File: config.mk
export PLATFORM = ihp-sg13g2
export DESIGN_NAME = ped_countdown_digits
export DESIGN_NICKNAME = d
export VERILOG_FILES = /design/src/rtl/ped_countdown_digits.sv
export SDC_FILE = /design/constraint.sdc
export NUM_CORES = 1
export LEC_CHECK = 0
export BUFFER_PORTS_ARGS = -buffer_cell sg13g2_buf_2
export CELL_PAD_IN_SITES_DETAIL_PLACEMENT = 1
export CELL_PAD_IN_SITES_GLOBAL_PLACEMENT = 1
export CORE_UTILIZATION = 45
export CTS_CLUSTER_SIZE = 5
export DETAILED_ROUTE_END_ITERATION = 16
export GPL_TIMING_DRIVEN = 0
export PLACE_DENSITY = 0.73
export SLEW_MARGIN = 20
export SYNTH_ARGS = -nofsm -noshare
export SYNTH_HDL_FRONTEND = slang
export SYNTH_SLANG_ARGS = --single-unit
export TNS_END_PERCENT = 30
File: constraint.sdc
create_clock -name clk -period 3.5 [get_ports clk]
set_input_delay 0.525 -clock clk [delete_from_list [all_inputs] [get_ports clk]]
set_output_delay 0.525 -clock clk [all_outputs]
set_load 0.01 [all_outputs]
File: src/rtl/ped_countdown_digits.sv
// Two-digit BCD pedestrian countdown timer driving tens/ones 7-segment decoder codes.
// Idle display is blank/"P"; counts down once per TICK_DIV cycles after a start request.
module ped_countdown_digits #(
  parameter int unsigned TICK_DIV = 50000000,
  parameter int unsigned MAX_SECS = 99
) (
  input  logic       clk,
  input  logic       reset_n,
  input  logic       start,
  input  logic [6:0] load_secs,
  input  logic       hold,
  output logic [3:0] tens_value,
  output logic [3:0] ones_value,
  output logic       busy,
  output logic       done
);

  localparam int unsigned PW = (TICK_DIV > 2) ? $clog2(TICK_DIV) : 1;
  localparam logic [3:0] CODE_P     = 4'hA;
  localparam logic [3:0] CODE_BLANK = 4'hF;

  typedef enum logic {IDLE, RUN} state_t;

  state_t        state_q, state_d;
  logic [PW-1:0] presc_q, presc_d;
  logic [3:0]    tens_q, tens_d;
  logic [3:0]    ones_q, ones_d;
  logic [3:0]    tens_value_q, tens_value_d;
  logic [3:0]    ones_value_q, ones_value_d;
  logic          busy_q, busy_d;
  logic          done_q, done_d;

  logic [6:0]    secs_c;
  logic [3:0]    ld_tens_c;
  logic [3:0]    ld_ones_c;
  logic          tick_c;
  logic          last_c;

  // Clamp the requested value and split it into BCD digits.
  always_comb begin
    secs_c    = (load_secs > 7'(MAX_SECS)) ? 7'(MAX_SECS) : load_secs;
    ld_tens_c = 4'(secs_c / 7'd10);
    ld_ones_c = 4'(secs_c % 7'd10);
    tick_c    = (presc_q == PW'(TICK_DIV - 1));
    last_c    = (tens_q == 4'd0) && (ones_q == 4'd1);
  end

  // Next-state, counter and display logic; priority start > hold > tick.
  always_comb begin
    state_d = state_q;
    presc_d = presc_q;
    tens_d  = tens_q;
    ones_d  = ones_q;
    done_d  = 1'b0;

    case (state_q)
      IDLE: begin
        if (start) begin
          if (load_secs == 7'd0) begin
            done_d = 1'b1;
          end else begin
            state_d = RUN;
            presc_d = '0;
            tens_d  = ld_tens_c;
            ones_d  = ld_ones_c;
          end
        end
      end
      RUN: begin
        if (start) begin
          presc_d = '0;
          if (load_secs == 7'd0) begin
            state_d = IDLE;
            done_d  = 1'b1;
          end else begin
            tens_d = ld_tens_c;
            ones_d = ld_ones_c;
          end
        end else if (!hold) begin
          if (tick_c) begin
            presc_d = '0;
            if (last_c) begin
              state_d = IDLE;
              done_d  = 1'b1;
            end else if (ones_q == 4'd0) begin
              ones_d = 4'd9;
              tens_d = tens_q - 4'd1;
            end else begin
              ones_d = ones_q - 4'd1;
            end
          end else begin
            presc_d = presc_q + PW'(1);
          end
        end
      end
      default: state_d = IDLE;
    endcase

    busy_d = (state_d == RUN);
    if (state_d == RUN) begin
      tens_value_d = (tens_d == 4'd0) ? CODE_BLANK : tens_d;
      ones_value_d = ones_d;
    end else begin
      tens_value_d = CODE_BLANK;
      ones_value_d = CODE_P;
    end
  end

  always_ff @(posedge clk) begin
    if (!reset_n) begin
      state_q      <= IDLE;
      presc_q      <= '0;
      tens_q       <= 4'd0;
      ones_q       <= 4'd0;
      tens_value_q <= CODE_BLANK;
      ones_value_q <= CODE_P;
      busy_q       <= 1'b0;
      done_q       <= 1'b0;
    end else begin
      state_q      <= state_d;
      presc_q      <= presc_d;
      tens_q       <= tens_d;
      ones_q       <= ones_d;
      tens_value_q <= tens_value_d;
      ones_value_q <= ones_value_d;
      busy_q       <= busy_d;
      done_q       <= done_d;
    end
  end

  assign tens_value = tens_value_q;
  assign ones_value = ones_value_q;
  assign busy       = busy_q;
  assign done       = done_q;

endmodule

==> metrics, run 1 <==
Slew HR 82.5%; Seq/Total Area, Yosys 42.6%; gpl congestion 0.483; post-synthesis cell type count 32; total negative setup slack 0 ns; RR Endpoint tens_value[0]$_SDFF_PP1_; max-fanout violation count 0; worst hold path endpoint presc_q[19]$_SDFFE_PN0P_; CTS Buf Count 9; CTS Sinks 44; placed insts 420; Final ANT Viol Nets 0; clk slew on worst S/H paths 0.05 ns; Setup Skew 0.00950 ns; status finished clean; Worst EP arrival 2.09 ns; Syn Std Cell Area 0.00506 mm2; largest net degree at the start of global routing 9; flop-to-flop setup slack 1.51 ns; area grow syn2layout 14.1%; die height 141 um; multiplexer area fraction after synthesis 1.43%; hold path cells 2; vias 2496; hold_buf cts 0; compound-cell area share of the yosys netlist 12.3%; Max FO, Critical Path 8; Fin Hold WS 0.338 ns; Antenna diodes 0; fin crit share 56.9%; final hold violation count 0; initial antenna violation count 0; Die ar. 0.0199 mm2; startpoint types flip-flop; worst slew pin tran 0.438 ns; Crit Path Class flip-flop to flip-flop; port buffer count 18; DRT Wirelength 9.74 mm; final net count 442; Multi-input gate area 0.00266 mm2; first-pass GRT wire length 16.0 mm; Routed wire per std cell 22.5 um; HP Class flip-flop to flip-flop; share of cells above drive strength 1 8.55%; row count 27; syn_area_per_cell 14.6 um2; Worst Setup End Kind flip-flop; Setup violations, final 0; core area 0.0108 mm2; register area 0.00216 mm2; Max IR drop VDD 2200 uV; post-route cell area 0.00578 mm2; HP Start presc_q[19]$_SDFFE_PN0P_; placed inst area 0.00562 mm2; TritonRoute pass-1 iters 7; unrepaired setup endpoints after global routing false; n_taps 0; Peak Freq 502 MHz; vias in the first global route 2638; top-level I/O count 21; Root Buffer buf_4; maxcap violations 0; post-CTS setup buffer count 0; Layout Cells excl Fill 433; H-tree levels 3; gr usage total 7.10%; Ys Warns 1; Detail Placement HPWL 7.81 mm; XOR/XNOR share of the synthesized area 6.88%; vias per cell 5.76; FF+latch count, synth 44; reg-to-reg startpoint presc_q[20]$_SDFFE_PN0P_; clock latency on the worst-skew pair 0.23 ns; Initial DRC Count 131; static leakage 0.291 uW; die width 141 um; total power 1010 uW; simple-gate area share of the yosys netlist 31.9%; remaining global-route overflow 0; Fillers 776; Initial Util 47.0%; minimum clock period 1.99 ns; Post-Syn Instances 347; post-CTS resize count 0; CTS tree done; cell area power density 176 mW/mm2; drt drc 0; largest family of logic cells by synthesized area simple AND/OR/NAND/NOR gates; Critical Path RT 3.60 ns; Max Slew Vio Count 0; Clock Tree Buf Depth 2; Worst R2R Path Depth 9
==> synth_stat cells (all sizes together) <==
cell,n,area (um2)
xnor2,10,145
nor2,49,356
or2,3,27.2
nand3,19,172
dfrbpq,44,2160
a221oi,4,58.1
nor3,14,127
nand2b,8,72.6
inv,17,92.5
or4,2,30.8
nand3b,2,25.4
tiehi,1,7.26
and2,14,127
nand4,7,76.2
and3,5,63.5
nand2,36,261
nor2b,10,90.7
nor4,10,120
xor2,14,203
a21o,12,152
buf,14,151
a21oi,16,145
a22oi,7,75.9
o21ai,21,191
and4,4,63.5
mux2,4,72.6
==> layout make-up <==
class,instances,share of cell area [%]
flip-flops and latches,44,37.3
plain buffers,14,2.61
multi-input cells,271,46.0
clock inverters,4,0.377
tie cells,44,5.53
clock buffers,9,2.26
repair buffers,30,4.33
inverters,17,1.60
==> layer usage <==
layer | vias to the layer above | wire length (um) | GRT usage (%)
Metal5 | - | 0 | 0
Metal4 | 0 | 172 | 0.0234
Metal3 | 36 | 4570 | 12.0
Metal2 | 1108 | 4990 | 17.0
Metal1 | 1352 | - | -
==> critical path, cell delays in order (launching register included) <==
cell and delay (ns):
dfrbpq_1 0.24, and4_2 0.23, nand4_1 0.18, nor4_2 0.29
buf_8 0.14, buf_1 0.16, nand3b_1 0.11, nand4_1 0.25
nand2b_1 0.16, o21ai_1 0.10
==> sequential cells by signal (all words and copies together) (netlist names) <==
register / cells
busy: 1
done: 1
ones_q: 4
ones_value: 4
presc_q: 26
tens_q: 4
tens_value: 4
==> per-stage QoR <==
step / util [%] / worst slack, ns
global route: 53.6 / 1.34
detailed placement: 52.2 / 1.28
CTS: 53.6 / 1.50
floorplan: - / 1.75
global placement: 51.4 / 1.36
finish: 53.6 / 1.51
==> worst max-delay path by stage <==
stage                             startpoint                        to  slack, ns
floorplan                       load_secs[3]  presc_q[15]$_SDFFE_PN0P_       1.75
finish              presc_q[20]$_SDFFE_PN0P_  tens_value[0]$_SDFF_PP1_       1.51
global route                    load_secs[1]  presc_q[23]$_SDFFE_PN0P_       1.34
CTS                 presc_q[20]$_SDFFE_PN0P_  tens_value[0]$_SDFF_PP1_       1.50
detailed placement              load_secs[1]  presc_q[23]$_SDFFE_PN0P_       1.28
global placement                load_secs[1]  presc_q[15]$_SDFFE_PN0P_       1.36
==> where the power goes <==
part / switching, uW / internal (uW)
combinational: 64.3 / 40.8
clock: 117 / 98.0
sequential: 6.30 / 688
==> logic make-up (layout without fill, tap and decap cells) <==
logic type                after synthesis  in the layout
muxes                                   4              4
AOI/OAI and AO/OA                      60             60
buffers and inverters                  31             74
xor gates and xnor gates               24             24
DFF                                    44             44
and+or+nand+nor                       183            183
other                                   1             44
==> cells in the final DEF (no fill, tap or decap), types with 14 or more instances in the layout <==
| master | instances |
|---|---|
| dfrbpq_1 | 44 |
| nor2_1 | 49 |
| and2_1 | 14 |
| nand2_1 | 36 |
| xor2_1 | 14 |
| nor3_1 | 14 |
| buf_2 | 19 |
| inv_1 | 21 |
| o21ai_1 | 21 |
| a21oi_1 | 16 |
| buf_1 | 21 |
| nand3_1 | 19 |
| tiehi | 44 |
Note: power is estimated with default switching activity, not from simulation.
==> inputs of run 2 (changes only) <==
--- a/config.mk
+++ b/config.mk
@@ -8,7 +8,7 @@
 export BUFFER_PORTS_ARGS = -buffer_cell sg13g2_buf_2
 export CELL_PAD_IN_SITES_DETAIL_PLACEMENT = 1
 export CELL_PAD_IN_SITES_GLOBAL_PLACEMENT = 1
-export CORE_UTILIZATION = 45
+export CORE_UTILIZATION = 43
 export CTS_CLUSTER_SIZE = 5
 export DETAILED_ROUTE_END_ITERATION = 16
 export GPL_TIMING_DRIVEN = 0
==> constraint.sdc (replaced) <==
create_clock -name clk -period 1.7 [get_ports clk]
set_input_delay 0.255 -clock clk [delete_from_list [all_inputs] [get_ports clk]]
set_output_delay 0.255 -clock clk [all_outputs]
set_load 0.01 [all_outputs]
==> metrics, run 2 (synthesis results as in run 1) <==
status finished clean; Initial Util 44.3%; Max IR drop VDD 6840 uV; clk slew on worst S/H paths 0.05 ns; Max FO, Critical Path 8; H-tree levels 3; remaining global-route overflow 0; Final ANT Viol Nets 0; CTS Sinks 44; most used cell, CP nand4_1; final net count 469; Clock Tree Buf Depth 2; minimum clock period 1.66 ns; switching share of power 18.5%; most frequent cells in the layout 48 x nor2_1, 44 x buf_1, 44 x tiehi, 35 x nand2_1, 32 x dfrbpq_1; CTS Buf Count 9; Critical Path RT 1.79 ns; Detail Placement HPWL 7.83 mm; Slowest cell on crit path nor4_2; Peak Freq 604 MHz; vias per cell 5.80; top-level I/O count 21; Initial DRC Count 161; Slew HR 88.6%; vias 2668; row count 28; slowest stage delay, CP 0.24 ns; CTS tree done; core area 0.0114 mm2; area grow syn2layout 20.5%; Worst Setup End Kind flip-flop; n_taps 0; Die ar. 0.0206 mm2; gr usage total 7.12%; most common cell after layout, fill and taps aside nor2_1; initial antenna violation count 0; total negative setup slack 0 ns; port buffer count 18; Top reg by flops presc_q; final hold violation count 0; fin crit share 97.4%; vias in the first global route 2788; sequential share of power 68.1%; Root Buffer buf_4; HP Class input port to flip-flop; gpl congestion 0.465; TritonRoute pass-1 iters 5; die height 144 um; maxcap violations 0; Crit Path Class flip-flop to flip-flop; unrepaired setup endpoints after global routing true; first-pass GRT wire length 16.8 mm; post-route cell area 0.00610 mm2; cell area power density 344 mW/mm2; Switch Pwr 389 uW; combinational share of power 10.9%; Worst EP arrival 1.75 ns; static leakage 0.313 uW; Max Slew Vio Count 0; placed inst area 0.00562 mm2; startpoint types flip-flop; largest net degree at the start of global routing 9; Setup Skew 0.00815 ns; hold_buf cts 0; die width 144 um; Clock Power Share 21.0%; clock latency on the worst-skew pair 0.23 ns; share of cells above drive strength 1 13.7%; sequence of cells on the critical path and4_2 -> nand4_1 -> nor4_2 -> buf_8 -> buf_16 -> nand3b_1 -> nand4_1 -> nand2b_2 -> o21ai_1; Antenna diodes 0; max reg flops 26; max-fanout violation count 0; drt drc 0; Routed wire per std cell 22.7 um; Fillers 814; Setup violations, final 0; DRT Wirelength 10.5 mm; Int Pwr 1710 uW; worst slew pin tran 0.286 ns
## run 2: changes by cell type in the layout (fill, tap and decap cells not counted), moves of 2 or more
cell      before  now
nor4_1         9    6
buf_2         19   22
nor3_1        14   12
dfrbpq_2       0   12
dfrbpq_1      44   32
nor4_2         1    4
nor3_2         0    2
buf_1         21   44
## run 2: area by class of cell
type | count | area [um2] | share of cell area [%]
Buffer | 14 | 151 | 2.47
Clock buffer | 9 | 131 | 2.14
Clock inverter | 4 | 21.8 | 0.357
Inverter | 17 | 94.3 | 1.55
Multi-Input combinational cell | 271 | 2720 | 44.5
Sequential cell | 44 | 2180 | 35.7
Tie cell | 44 | 319 | 5.23
Timing Repair Buffer | 57 | 490 | 8.03
## run 2: power by group through the flow
stage	logic [uW]	clock network (uW)	registers, uW
6_report	229	440	1430
5_1_grt	259	499	1430
4_1_cts	221	459	1430
3_5_place_dp	216	0	1450
3_3_place_gp	206	0	1450
2_1_floorplan	144	0	1450
## run 2: worst paths after layout
check / start / to / slack [ns] / depth (start not counted)
worst max-delay path: presc_q[12]$_SDFFE_PN0P_ / tens_value[2]$_SDFF_PP1_ / 0.04 / 9
worst min-delay path: reset_n / tens_q[1]$_SDFF_PN0_ / 0.23 / 2
worst max register to register: presc_q[12]$_SDFFE_PN0P_ / tens_value[2]$_SDFF_PP1_ / 0.04 / 9
worst min register to register: presc_q[1]$_SDFFE_PN0P_ / presc_q[1]$_SDFFE_PN0P_ / 0.33 / 2
## run 2: through the flow
stage / std cells / total power, uW / setup slack [ns] / utilization [%] / hold slack [ns]
2_1_floorplan: 390 / 1590 / 0.222 / - / 0.302
3_3_place_gp: 408 / 1650 / -0.176 / 48.4 / 0.326
3_5_place_dp: 420 / 1660 / -0.303 / 49.2 / 0.322
4_1_cts: 440 / 2110 / 0.00313 / 51.3 / 0.222
5_1_grt: 460 / 2190 / -0.0593 / 53.4 / 0.227
6_report: 460 / 2100 / 0.0448 / 53.4 / 0.233
## run 2: worst max-delay path: cells and delay by family, from the launching register on
family / cells / cell delay [ns]
AOI/OAI and AO/OA: 1 / 0.10
and+or+nand+nor: 6 / 1.00
buffers and inverters: 2 / 0.20
DFF: 1 / 0.21
## run 2: layer usage
metal	wire [um]	track usage, %	vias up
Metal3	4700	11.5	45
Metal4	191	0.0227	0
Metal1	-	-	1407
Metal2	5570	17.6	1216
Metal5	0	0	-
## run 2: timing repair
| action | CTS | global route |
|---|---|---|
| setup endpoints to repair | 21 | 22 |
| hold endpoints to repair | 0 | 0 |
| cloned | 0 | 0 |
| setup buffers | 7 | 22 |
| pin swaps | 4 | 11 |
| resized for setup | 9 | 19 |
